===== config.mk =====
export PLATFORM = ihp-sg13g2
export DESIGN_NAME = muldiv_seq
export DESIGN_NICKNAME = d
export VERILOG_FILES = /design/src/rtl/muldiv_seq_pkg.sv /design/src/rtl/muldiv_signfix.sv /design/src/rtl/muldiv_seq.sv
export SDC_FILE = /design/constraint.sdc
export NUM_CORES = 1
export LEC_CHECK = 0
export BUFFER_PORTS_ARGS = -buffer_cell sg13g2_buf_2
export CAP_MARGIN = 30
export CELL_PAD_IN_SITES_DETAIL_PLACEMENT = 1
export CELL_PAD_IN_SITES_GLOBAL_PLACEMENT = 1
export CORE_MARGIN = 17
export CORE_UTILIZATION = 45
export CTS_CLUSTER_DIAMETER = 80
export DETAILED_ROUTE_END_ITERATION = 6
export PLACE_DENSITY_LB_ADDON = 0.1
export REMOVE_ABC_BUFFERS = 1
export SETUP_SLACK_MARGIN = 0.3
export SLEW_MARGIN = 20
export SYNTH_ARGS = -nofsm -noshare
export SYNTH_HDL_FRONTEND = slang
export SYNTH_HIERARCHICAL = 1
export SYNTH_SLANG_ARGS = --single-unit

===== constraint.sdc =====
create_clock -name clk -period 2.95 [get_ports clk]
set_input_delay 0.1475 -clock clk [delete_from_list [all_inputs] [get_ports clk]]
set_output_delay 0.1475 -clock clk [all_outputs]
set_load 0.01 [all_outputs]

===== src/rtl/muldiv_seq_pkg.sv =====
// Shared encodings for the RV32M multiply/divide sequencer.
// Covers M-extension funct3 codes, shared-ALU controls and FSM states.
package muldiv_seq_pkg;

    localparam logic [2:0] OP_MUL    = 3'b000;
    localparam logic [2:0] OP_MULH   = 3'b001;
    localparam logic [2:0] OP_MULHSU = 3'b010;
    localparam logic [2:0] OP_MULHU  = 3'b011;
    localparam logic [2:0] OP_DIV    = 3'b100;
    localparam logic [2:0] OP_DIVU   = 3'b101;
    localparam logic [2:0] OP_REM    = 3'b110;
    localparam logic [2:0] OP_REMU   = 3'b111;

    localparam logic [3:0] ALU_ADD = 4'b0000;
    localparam logic [3:0] ALU_SUB = 4'b0001;

    typedef enum logic [2:0] {
        S_IDLE = 3'd0,
        S_PREP = 3'd1,
        S_ITER = 3'd2,
        S_FIX  = 3'd3,
        S_DONE = 3'd4
    } state_e;

endpackage


===== src/rtl/muldiv_signfix.sv =====
// Final sign correction and result selection for multiply/divide.
// Purely combinational; the shared ALU is not used here.
module muldiv_signfix
    import muldiv_seq_pkg::*;
#(
    parameter int XLEN = 32
) (
    input  logic [2:0]      op,
    input  logic            neg,
    input  logic [XLEN-1:0] hi,
    input  logic [XLEN-1:0] lo,
    output logic [XLEN-1:0] res
);

    logic [2*XLEN-1:0] prod;
    logic [XLEN-1:0]   quo;
    logic [XLEN-1:0]   rem;

    assign prod = neg ? -{hi, lo} : {hi, lo};
    assign quo  = neg ? -lo : lo;
    assign rem  = neg ? -hi : hi;

    always_comb begin
        res = '0;
        unique case (op)
            OP_MUL:                      res = prod[XLEN-1:0];
            OP_MULH, OP_MULHSU, OP_MULHU: res = prod[2*XLEN-1:XLEN];
            OP_DIV, OP_DIVU:             res = quo;
            default:                     res = rem;
        endcase
    end

endmodule


===== src/rtl/muldiv_seq.sv =====
// RV32M multi-cycle multiply/divide sequencer borrowing the shared ALU.
// {hi,lo} holds the product for multiplies and {remainder,quotient} for divides.
module muldiv_seq
    import muldiv_seq_pkg::*;
#(
    parameter int XLEN  = 32,
    parameter int ITERS = 32
) (
    input  logic            clk,
    input  logic            rst,
    input  logic            start,
    input  logic [2:0]      op,
    input  logic [XLEN-1:0] rs1,
    input  logic [XLEN-1:0] rs2,
    output logic            busy,
    output logic            done,
    output logic [XLEN-1:0] result,
    output logic [XLEN-1:0] alu_a,
    output logic [XLEN-1:0] alu_b,
    output logic [3:0]      alu_ctrl,
    input  logic [XLEN-1:0] alu_result
);

    state_e          state_q, state_d;
    logic [2:0]      op_q;
    logic [XLEN-1:0] rs1_q, rs2_q, hi_q, lo_q, result_q;
    logic [4:0]      cnt_q;
    logic            neg_q, spec_q;

    logic            is_mul, sgn_a, sgn_b, neg1, neg2;
    logic [XLEN-1:0] abs1, abs2, spec_val, fix_val;
    logic            div0, ovf, special, neg_res;
    logic [XLEN:0]   shifted;
    logic            carry, sub_ok;

    assign is_mul = ~op_q[2];
    assign sgn_a  = (op_q != OP_MULHU) & (op_q != OP_DIVU) & (op_q != OP_REMU);
    assign sgn_b  = sgn_a & (op_q != OP_MULHSU);
    assign neg1   = sgn_a & rs1_q[XLEN-1];
    assign neg2   = sgn_b & rs2_q[XLEN-1];
    assign abs1   = neg1 ? -rs1_q : rs1_q;
    assign abs2   = neg2 ? -rs2_q : rs2_q;

    // Remainder sign follows the dividend only.
    assign neg_res = (~is_mul & op_q[1]) ? neg1 : (neg1 ^ neg2);

    assign div0 = op_q[2] & (rs2_q == '0);
    assign ovf  = op_q[2] & ~op_q[0] & (rs2_q == '1) &
                  (rs1_q == {1'b1, {(XLEN-1){1'b0}}});
    assign special = div0 | ovf;

    always_comb begin
        spec_val = '0;
        if (div0)
            spec_val = op_q[1] ? rs1_q : '1;
        else if (!op_q[1])
            spec_val = {1'b1, {(XLEN-1){1'b0}}};
    end

    assign shifted = {hi_q, lo_q[XLEN-1]};

    always_comb begin
        alu_a    = '0;
        alu_b    = '0;
        alu_ctrl = ALU_ADD;
        if (state_q == S_ITER) begin
            if (is_mul) begin
                alu_a = hi_q;
                alu_b = lo_q[0] ? abs1 : '0;
            end else begin
                alu_a    = shifted[XLEN-1:0];
                alu_b    = abs2;
                alu_ctrl = ALU_SUB;
            end
        end
    end

    assign carry  = alu_result < alu_a;
    assign sub_ok = shifted[XLEN] | (shifted[XLEN-1:0] >= abs2);

    muldiv_signfix #(.XLEN(XLEN)) u_signfix (
        .op  (op_q),
        .neg (neg_q),
        .hi  (hi_q),
        .lo  (lo_q),
        .res (fix_val)
    );

    always_comb begin
        state_d = state_q;
        unique case (state_q)
            S_IDLE:  if (start) state_d = S_PREP;
            S_PREP:  state_d = special ? S_FIX : S_ITER;
            S_ITER:  if (cnt_q == 5'(ITERS-1)) state_d = S_FIX;
            S_FIX:   state_d = S_DONE;
            S_DONE:  state_d = start ? S_PREP : S_IDLE;
            default: state_d = S_IDLE;
        endcase
    end

    always_ff @(posedge clk) begin
        if (rst) begin
            state_q  <= S_IDLE;
            op_q     <= '0;
            rs1_q    <= '0;
            rs2_q    <= '0;
            hi_q     <= '0;
            lo_q     <= '0;
            cnt_q    <= '0;
            neg_q    <= 1'b0;
            spec_q   <= 1'b0;
            result_q <= '0;
        end else begin
            state_q <= state_d;
            unique case (state_q)
                S_IDLE, S_DONE: begin
                    if (start) begin
                        op_q  <= op;
                        rs1_q <= rs1;
                        rs2_q <= rs2;
                    end
                end
                S_PREP: begin
                    hi_q   <= '0;
                    lo_q   <= special ? spec_val : (is_mul ? abs2 : abs1);
                    spec_q <= special;
                    neg_q  <= neg_res;
                    cnt_q  <= '0;
                end
                S_ITER: begin
                    cnt_q <= cnt_q + 5'd1;
                    if (is_mul) begin
                        hi_q <= {carry, alu_result[XLEN-1:1]};
                        lo_q <= {alu_result[0], lo_q[XLEN-1:1]};
                    end else begin
                        hi_q <= sub_ok ? alu_result : shifted[XLEN-1:0];
                        lo_q <= {lo_q[XLEN-2:0], sub_ok};
                    end
                end
                S_FIX: result_q <= spec_q ? lo_q : fix_val;
                default: ;
            endcase
        end
    end

    assign busy   = (state_q == S_PREP) | (state_q == S_ITER) | (state_q == S_FIX);
    assign done   = (state_q == S_DONE);
    assign result = result_q;

endmodule


# After elaboration in Yosys (flattened, before gate mapping)
# Index checks and enable logic that the tools add are counted.
# word_totals
reg_bits	173
in_bits	102
out_inout_bits	102
elab_cells	92
# op_classes
addsub	6
order_cmp	2
eq_ne	18
n_mux	31
n_bitwise	16
reduce_logical	9
# ops
operator	n
32-bit 2-to-1 mux	18
32-bit negator	4
32-bit case mux with 2 select lines	2
32-bit case mux with 3 select lines	1
32-bit == test (second input constant)	2
64-bit 2-to-1 mux	1
64-bit negator	1
32-bit greater-or-equal comparator	1
32-bit zero test	1
32-bit < comparator	1
3-bit case mux with 5 select lines	1
3-bit by 2-bit == test with 1-bit output (second input constant)	4
1-bit bitwise AND	10
5-bit case mux with 2 select lines	1
3-bit == test (second input constant)	3
3-bit by 1-bit == test with 1-bit output (second input constant)	2
3-bit zero test	2
3-bit 2-to-1 mux	2
3-bit by 2-bit != test with 1-bit output (second input constant)	2
3-bit != test (second input constant)	2
5-bit by 1-bit adder with 5-bit output (second input constant)	1
5-bit == test (second input constant)	1
1-bit 2-to-1 mux	5
1-bit OR	4
8 further kinds	10

# Longest topological paths before layout
# Gate-level depths: netlist of the first run.
# depth
depth_word	11
ltp_mapped	18
depth_no_buf	11

# Hierarchy
# The synthesis of the first run kept the hierarchy.
# modules_own_cells
mod	n_inst	cells_per_inst	area_each_um2	seq_area_each_um2
muldiv_seq	1	2143	27078.2	8475.1
muldiv_signfix	1	441	4412.1	0.0

# Worst setup path before layout of the first run
# Ideal clock, no wire load.
# synth_path
path_type	reg2reg
startpoint	register rs2_q[0]
endpoint	register hi_q[17]
setup_time_ns	0.128
t_arrival_ns	2.173
required_ns	2.822
path_slack_ns	0.649
stages_incl_launch_ff	18
n_path_buf	6
period_less_slack_ns	2.301
path_cell_list	dfrbpq_1 > buf_4 > or4_1 > buf_2 > or4_2 > buf_8 > or4_1 > buf_4 > and2_2 > xnor2_1 > a221oi_1 > nand4_1 > nor3_2 > a21oi_2 > buf_8 > buf_16 > mux2_1 > a22oi_1
# synth_via
elab_chain_cells	7
# synth_lines
element	line_no	text
start, declared	muldiv_seq.sv:26	logic [XLEN-1:0] rs1_q, rs2_q, hi_q, lo_q, result_q;
start signal, assigned	muldiv_seq.sv:120	rs2_q <= rs2;
32-bit negator	muldiv_seq.sv:42	assign abs2 = neg2 ? -rs2_q : rs2_q;
32-bit 2-to-1 mux *	muldiv_seq.sv:42	
32-bit greater-or-equal comparator *	muldiv_seq.sv:79	assign sub_ok = shifted[XLEN] | (shifted[XLEN-1:0] >= abs2);
1-bit OR *	muldiv_seq.sv:79	
32-bit 2-to-1 mux *	muldiv_seq.sv:136	hi_q <= sub_ok ? alu_result : shifted[XLEN-1:0];
32-bit 2-to-1 mux *	muldiv_seq.sv:132	if (is_mul) begin
32-bit case mux with 2 select lines *	muldiv_seq.sv:115	unique case (state_q)
end signal, assigned	muldiv_seq.sv:133	hi_q <= {carry, alu_result[XLEN-1:1]};
end signal, assigned	muldiv_seq.sv:136	
end, declared	muldiv_seq.sv:26	
# Every way passes the cells marked *; elsewhere a longest branch is shown, timed or not.
# A chain may end at the register's enable or synchronous reset.

# Final worst setup path of the first run
# layout_path
startpoint	register rs2_q[2]
endpoint	register lo_q[14]
# layout_via
elab_chain_cells	6
word_cells_on_any_way	12
cone_classes	1 x add/sub; 1 x eq/ne; 5 x mux; 4 x bitwise; 1 x reduce/logical
# layout_lines
element	line_no	text
parallel branches: the longest is 4 deep, another holds 32-bit negator	n/a	
32-bit 2-to-1 mux *	muldiv_seq.sv:125	lo_q <= special ? spec_val : (is_mul ? abs2 : abs1);
32-bit case mux with 2 select lines *	muldiv_seq.sv:115	
end signal, assigned	muldiv_seq.sv:125	
end signal, assigned	muldiv_seq.sv:134	lo_q <= {alu_result[0], lo_q[XLEN-1:1]};
end signal, assigned	muldiv_seq.sv:137	lo_q <= {lo_q[XLEN-2:0], sub_ok};
end, declared	muldiv_seq.sv:26	
# Mark *: on every way between the ends.

==> results of run 1 <==
[worst min-delay path by stage]
stage | start | to | slack (ns) | cells after the start
after floorplan | rst | cnt_q[1] | 0.20 | 1
after global placement | rs1_q[27] | rs1_q[27] | 0.29 | 2
after detailed placement | result[11] | result[11] | 0.30 | 2
after CTS | alu_result[11] | hi_q[10] | 0.002 | 3
after global routing | alu_result[23] | hi_q[22] | 0.004 | 3
final | alu_result[25] | hi_q[24] | 0.03 | 3
[repair_timing]
item	4_1_cts	5_1_grt
setup endpoints to repair	40	84
pin swaps	2	31
hold endpoints to repair	80	1
hold buffers	78	1
resized for setup	9	32
setup buffers	3	36
[sequential cells by signal, summed over array words and instances, names as in the netlist]
name	flops
spec_q	1
op_q	3
rs1_q	32
state_q	3
lo_q	32
result	32
neg_q	1
cnt_q	5
rs2_q	32
hi_q	32
[layout make-up]
cell class	instances	area [um2]	area share
clock buffer	49	1504	0.04045
clock inverter	13	70.76	0.001903
inverter	137	763.9	0.02054
multi-input combinational	1961	19130	0.5144
sequential	173	8486	0.2282
tie	176	1277	0.03435
timing repair buffer	645	5955	0.1601
[routing by layer]
layer | vias up | track usage
Metal1 | 9912 | -
Metal2 | 9617 | 0.3424
Metal3 | 745 | 0.2363
Metal4 | 13 | 0.01099
Metal5 | - | 0
[worst max-delay path: cells and delay by family, from the launching register on]
kind | cells | cell delay (ns)
AOI/OAI and AO/OA | 1 | 0.18
DFF | 1 | 0.22
buffers and inverters | 6 | 1.07
and+or+nand+nor | 5 | 0.96
[where the power goes]
part	internal (W)	total, W	switching, W
combinational	0.000800	0.00198	0.00118
clock	0.00163	0.00250	0.000869
sequential	0.00335	0.00349	0.000140
[kinds of logic after synthesis]
logic type      after synthesis  share of synthesized area
mux                          60                    0.03486
other cells                   2                  0.0004609
buf+inv                     448                     0.1253
simple gates               1080                     0.3013
compound gates              725                     0.2246
xor+xnor                     96                    0.04425
flops                       173                     0.2691
[synth_stat cells, types with 27 or more instances]
cell type	count	area (um2)
buf_1	220	1597
nor2_1	212	1539
nand2b_1	82	743.9
a221oi_1	60	870.9
o21ai_1	302	2740
xnor2_1	62	899.9
nand4_1	46	500.8
xor2_1	34	493.5
nand3_1	72	653.2
mux2_1	55	997.9
a22oi_1	59	640.1
buf_2	30	272.2
nor3_1	43	390.1
and2_1	38	344.7
nor2b_1	49	444.5
inv_1	128	696.7
buf_4	27	391.9
nor4_1	39	424.6
a21oi_1	287	2604
buf_8	27	636.9
or2_1	28	254.0
dfrbpq_1	173	8475
nand2_1	361	2620
[through the flow]
stage               setup TNS (ns)  total power, W  area, um2  setup WS (ns)  hold slack, ns
detailed placement               0        0.005309      33880         0.2192          0.2991
finish                           0        0.007967      37190         0.3773         0.02563
global placement                 0        0.005257      33880         0.2956          0.2887
floorplan                  -262.10        0.004645      29570         -3.628          0.2002
global route                     0        0.008289      37190         0.2513        0.004489
CTS                              0        0.007874      36770         0.3050        0.001913
==> results.py, run 1 <==
metrics = {
    "place": {
        "dp_cells": 2974,
        "place.port_buffers": 200,
        "hpwl_um": 81260,
        "gp_congestion": 0.5675,
    },
    "clocking": {
        "cts.sinks": 173,
        "cts_root_buf": "buf_8",
        "path_clk_slew_ns": 0.03,
        "clk_path_buf_depth": 3,
        "cts_max_level": 5,
        "clk_latency_ns": 0.39,
        "numCtsBuffers": 49,
        "cts_tree": "done",
    },
    "die": {
        "die_x_um": 298.5,
        "core-area_um2": 68860,
        "initial_core_util": 0.4574,
        "well_tap_count": 0,
        "rows": 69,
        "die_h_um": 298.5,
        "io_pins": 204,
        "die_area_um2": 89130,
    },
    "detailed_routing": {
        "dr.first_iter.drc_count": 1559,
        "ant_nets": 0,
        "totalWireLength_um": 100900,
        "routedWlPerCell_um": 32.00,
        "drc_errors": 0,
        "viasPerCell": 6.432,
        "wl_metal4_um": 6049,
        "routed-via-count": 20290,
        "highest_layer": "Metal5",
        "routedLengthmetal2_um": 49100,
        "drt_pass1_iterations": 5,
        "metal3_length_um": 45590,
    },
    "yosys": {
        "synth.cell_area_um2": 31490,
        "yosys_warnings": 4,
        "ys_ff_latch": 173,
        "yosysSeqAreaShare": 0.2691,
        "synth_flop_cell": "dfrbpq_1",
        "avgSynthCellArea_um2": 12.19,
        "syn_inst": 2584,
        "synth.distinct_cells": 43,
    },
    "timing": {
        "fin_crit_sh": 0.8721,
        "hold_viol": 0,
        "skew_ns": 0.009579,
        "drv_fanout": 1,
        "drv_slew": 0,
        "rsz0062_at_grt": "true",
        "worstMarginPinSlew_ns": 0.6133,
        "fmax_ghz": 0.3887,
        "relSlewSlack": 0.7554,
        "period_needed_ns": 2.573,
        "setup_viol": 0,
    },
    "critical_path": {
        "start_kind": "flop",
        "r2r_cells": 12,
        "rr_endpoint": "lo_q[14]",
        "reg2reg_slack_ns": 0.38,
        "path_cells": "or4_1 -> buf_2 -> nor4_2 -> buf_4 -> nand3_1 -> buf_4 -> nor4_1 -> buf_1 -> buf_1 -> buf_1 -> a221oi_1 -> nor2_1",
        "critPathMaxFanout": 8,
        "crit_top_cell": "buf_1",
        "worstSetupEndpointType": "flop",
        "slowest_stage": "nor4_1",
        "worstSetupEndpoint": "lo_q[14]",
        "cpPeakStageDelay_ns": 0.34,
        "worstSetupStartpoint": "rs2_q[2]",
        "r2r_start": "rs2_q[2]",
        "critical_path_class": "reg2reg",
        "crit_arrival_ns": 2.84,
        "worst_ep_required_time_ns": 3.21,
    },
    "power": {
        "max-vdd-ir-drop_mv": 3.792,
        "power_density_nw_per_um2": 214.2,
        "cellLeakagePower_nw": 1830,
    },
    "layout": {
        "final_common_cell": "nand2_1",
        "layout_common_cells": "nand2_1, buf_1, o21ai_1",
        "antenna_cells": 0,
        "utilization": 0.5401,
        "finalNetCount": 3245,
        "fin_cells": 3154,
        "drive_gt1_frac": 0.1122,
        "syn_to_final_growth_pct": 18.08,
        "fillCellCount": 5204,
    },
    "global_routing": {
        "grt_pass1_wl_um": 150000,
        "antenna_found_initial": 0,
        "grt_max_degree": 17,
        "grt_pass1_vias": 20470,
        "grt_usage": 0.1446,
        "grt.overflow.total": 0,
    },
    "run_status": {
        "violations": "fanout limit",
        "status": "complete, but fails checks",
    },
    "hold_path": {
        "hold_class": "in2reg",
    },
    "run": {
        "max_cap_violations": 0,
    },
}
Note: power is estimated with default switching activity, not from simulation.
==> run 2, diff against run 1 <==
--- a/config.mk
+++ b/config.mk
@@ -13,3 +13,2 @@
 export CORE_UTILIZATION = 45
-export CTS_CLUSTER_DIAMETER = 80
 export DETAILED_ROUTE_END_ITERATION = 6
==> constraint.sdc (replaced) <==
create_clock -name clk -period 2.9 [get_ports clk]
set_input_delay 0.145 -clock clk [delete_from_list [all_inputs] [get_ports clk]]
set_output_delay 0.145 -clock clk [all_outputs]
set_load 0.05 [all_outputs]
==> run 2 against run 1 <==
The flow still finishes with violations (fanout limit). Clock skew grew 0.0020 ns. Setup slack gained 0.0023 ns. Utilization grew 0.053 points. Maximum frequency grew 2.1%. Global-route usage shrank 0.14 points. Final cell count grew 0.35%.
==> results.py, run 2 (synthesis gave the netlist of run 1 again) <==
metrics = {
    "run_status": {
        "status": "complete, but fails checks",
        "violations": "fanout limit",
    },
    "layout": {
        "multi_input_comb_area_um2": 19150,
        "finalNetCount": 3256,
        "layout_common_cells": "nand2_1, buf_1, o21ai_1",
        "syn_to_final_growth_pct": 18.20,
        "regArea_um2": 8486,
        "fillCellCount": 5248,
        "final_common_cell": "nand2_1",
        "antenna_cells": 0,
        "fin_cells": 3165,
        "stdcell_area_um2": 37220,
        "utilization": 0.5406,
        "drive_gt1_frac": 0.1081,
    },
    "place": {
        "gp_congestion": 0.5495,
        "dp_cells": 2976,
        "placed_area_um2": 33830,
        "place.port_buffers": 200,
        "hpwl_um": 80350,
    },
    "detailed_routing": {
        "routed-via-count": 20510,
        "drt_pass1_iterations": 5,
        "ant_nets": 0,
        "totalWireLength_um": 100400,
        "metal3_length_um": 44630,
        "routedLengthmetal2_um": 49620,
        "routedWlPerCell_um": 31.74,
        "viasPerCell": 6.479,
        "dr.first_iter.drc_count": 1668,
        "drc_errors": 0,
        "wl_metal4_um": 5994,
    },
    "power": {
        "power_w": 0.008126,
        "comb_power_share": 0.254,
        "swShare": 0.2753,
        "power_density_nw_per_um2": 218.3,
        "p_switching_w": 0.002237,
        "p_seq_frac": 0.436,
        "internal_power_w": 0.005887,
        "clkPwrFrac": 0.310,
        "cellLeakagePower_nw": 1815,
        "max-vdd-ir-drop_mv": 5.506,
    },
    "run": {
        "max_cap_violations": 0,
    },
    "timing": {
        "relSlewSlack": 0.8118,
        "skew_ns": 0.01154,
        "rsz0062_at_grt": "true",
        "drv_slew": 0,
        "hold_viol": 0,
        "fmax_ghz": 0.3968,
        "worstMarginPinSlew_ns": 0.4719,
        "fin_crit_sh": 0.8691,
        "drv_fanout": 1,
        "period_needed_ns": 2.520,
        "setup_viol": 0,
    },
    "die": {
        "die_x_um": 298.5,
        "well_tap_count": 0,
        "rows": 69,
        "initial_core_util": 0.4574,
        "die_h_um": 298.5,
        "core-area_um2": 68860,
        "die_area_um2": 89130,
        "io_pins": 204,
    },
    "global_routing": {
        "grt_pass1_vias": 20440,
        "grt_max_degree": 17,
        "antenna_found_initial": 0,
        "grt.overflow.total": 0,
        "grt_usage": 0.1432,
        "grt_pass1_wl_um": 149300,
    },
    "clocking": {
        "cts_tree": "done",
        "cts.sinks": 173,
        "path_clk_slew_ns": 0.03,
        "numCtsBuffers": 49,
        "clk_path_buf_depth": 3,
        "cts_root_buf": "buf_8",
        "clk_latency_ns": 0.40,
        "cts_max_level": 5,
    },
    "hold_path": {
        "hold_class": "in2reg",
    },
    "critical_path": {
        "critical_path_class": "reg2reg",
        "worst_ep_required_time_ns": 3.14,
        "start_kind": "flop",
        "worstSetupEndpointType": "flop",
        "critPathMaxFanout": 8,
        "crit_arrival_ns": 2.76,
    },
}
-- run 2: cell count changes in the layout (fill, tap and decap cells not counted), sizes merged --
cell | before | now
buf | 615 | 631
dlygate4sd3 | 79 | 74
-- run 2: layout make-up --
class / count / share of cell area
Clock inverter: 13 / 0.001901
Timing Repair Buffer: 656 / 0.1604
Clock buffer: 49 / 0.04041
Tie cell: 176 / 0.03431
Sequential cell: 173 / 0.2280
Multi-Input combinational cell: 1961 / 0.5145
Inverter: 137 / 0.02047
-- run 2: final timing paths --
check | start | depth (start not counted) | slack, ns | endpoint
worst max-delay path | rs2_q[1] | 16 | 0.38 | hi_q[7]
worst min-delay path | op[1] | 3 | 0.009 | op_q[1]
worst max register to register | rs2_q[1] | 16 | 0.38 | hi_q[7]
worst min register to register | rs1_q[27] | 2 | 0.30 | rs1_q[27]
-- run 2: metrics by stage --
stage / setup WS (ns) / hold WS (ns) / setup TNS (ns)
after CTS: 0.3017 / 0.002867 / 0
final: 0.3796 / 0.008768 / 0
after global placement: 0.1312 / 0.2889 / 0
after global routing: 0.2215 / -0.0005519 / 0
after detailed placement: -0.006555 / 0.2917 / -0.006555
after floorplan: -3.678 / 0.1977 / -278.82
-- run 2: critical path, cell delays in order (launching register included) --
cell and delay [ns]:
dfrbpq_2 0.21, or4_1 0.27, nor4_2 0.16, buf_2 0.14, buf_8 0.09, buf_1 0.07
nand2_2 0.07, o21ai_1 0.17, xor2_1 0.17, a221oi_1 0.19, nand4_1 0.15, nor3_2 0.10
a21oi_2 0.13, buf_8 0.12, buf_1 0.08, mux2_1 0.12, a22oi_1 0.12
-- run 2: per-layer routing --
| layer | vias up | GRT usage | part of all wire |
|---|---|---|---|
| Metal3 | 798 | 0.2300 | 0.44 |
| Metal1 | 9926 | - | - |
| Metal5 | - | 0 | 0.0020 |
| Metal2 | 9765 | 0.3472 | 0.49 |
| Metal4 | 18 | 0.007934 | 0.060 |
-- run 2: power groups by stage --
stage / combinational (W) / clock [W] / sequential (W)
floorplan: 0.00117 / 0 / 0.00358
global placement: 0.00179 / 0 / 0.00356
detailed placement: 0.00184 / 0 / 0.00357
CTS: 0.00194 / 0.00253 / 0.00354
global route: 0.00224 / 0.00265 / 0.00356
finish: 0.00207 / 0.00252 / 0.00354
-- run 2: timing repair --
action                                  CTS  global route
hold buffers                             74             0
setup buffers                            14            39
pin swaps                                 8            24
endpoints found under the setup margin   39            87
gates resized for setup                   9            35
cloned                                    0             0
hold endpoints to repair                 74             0
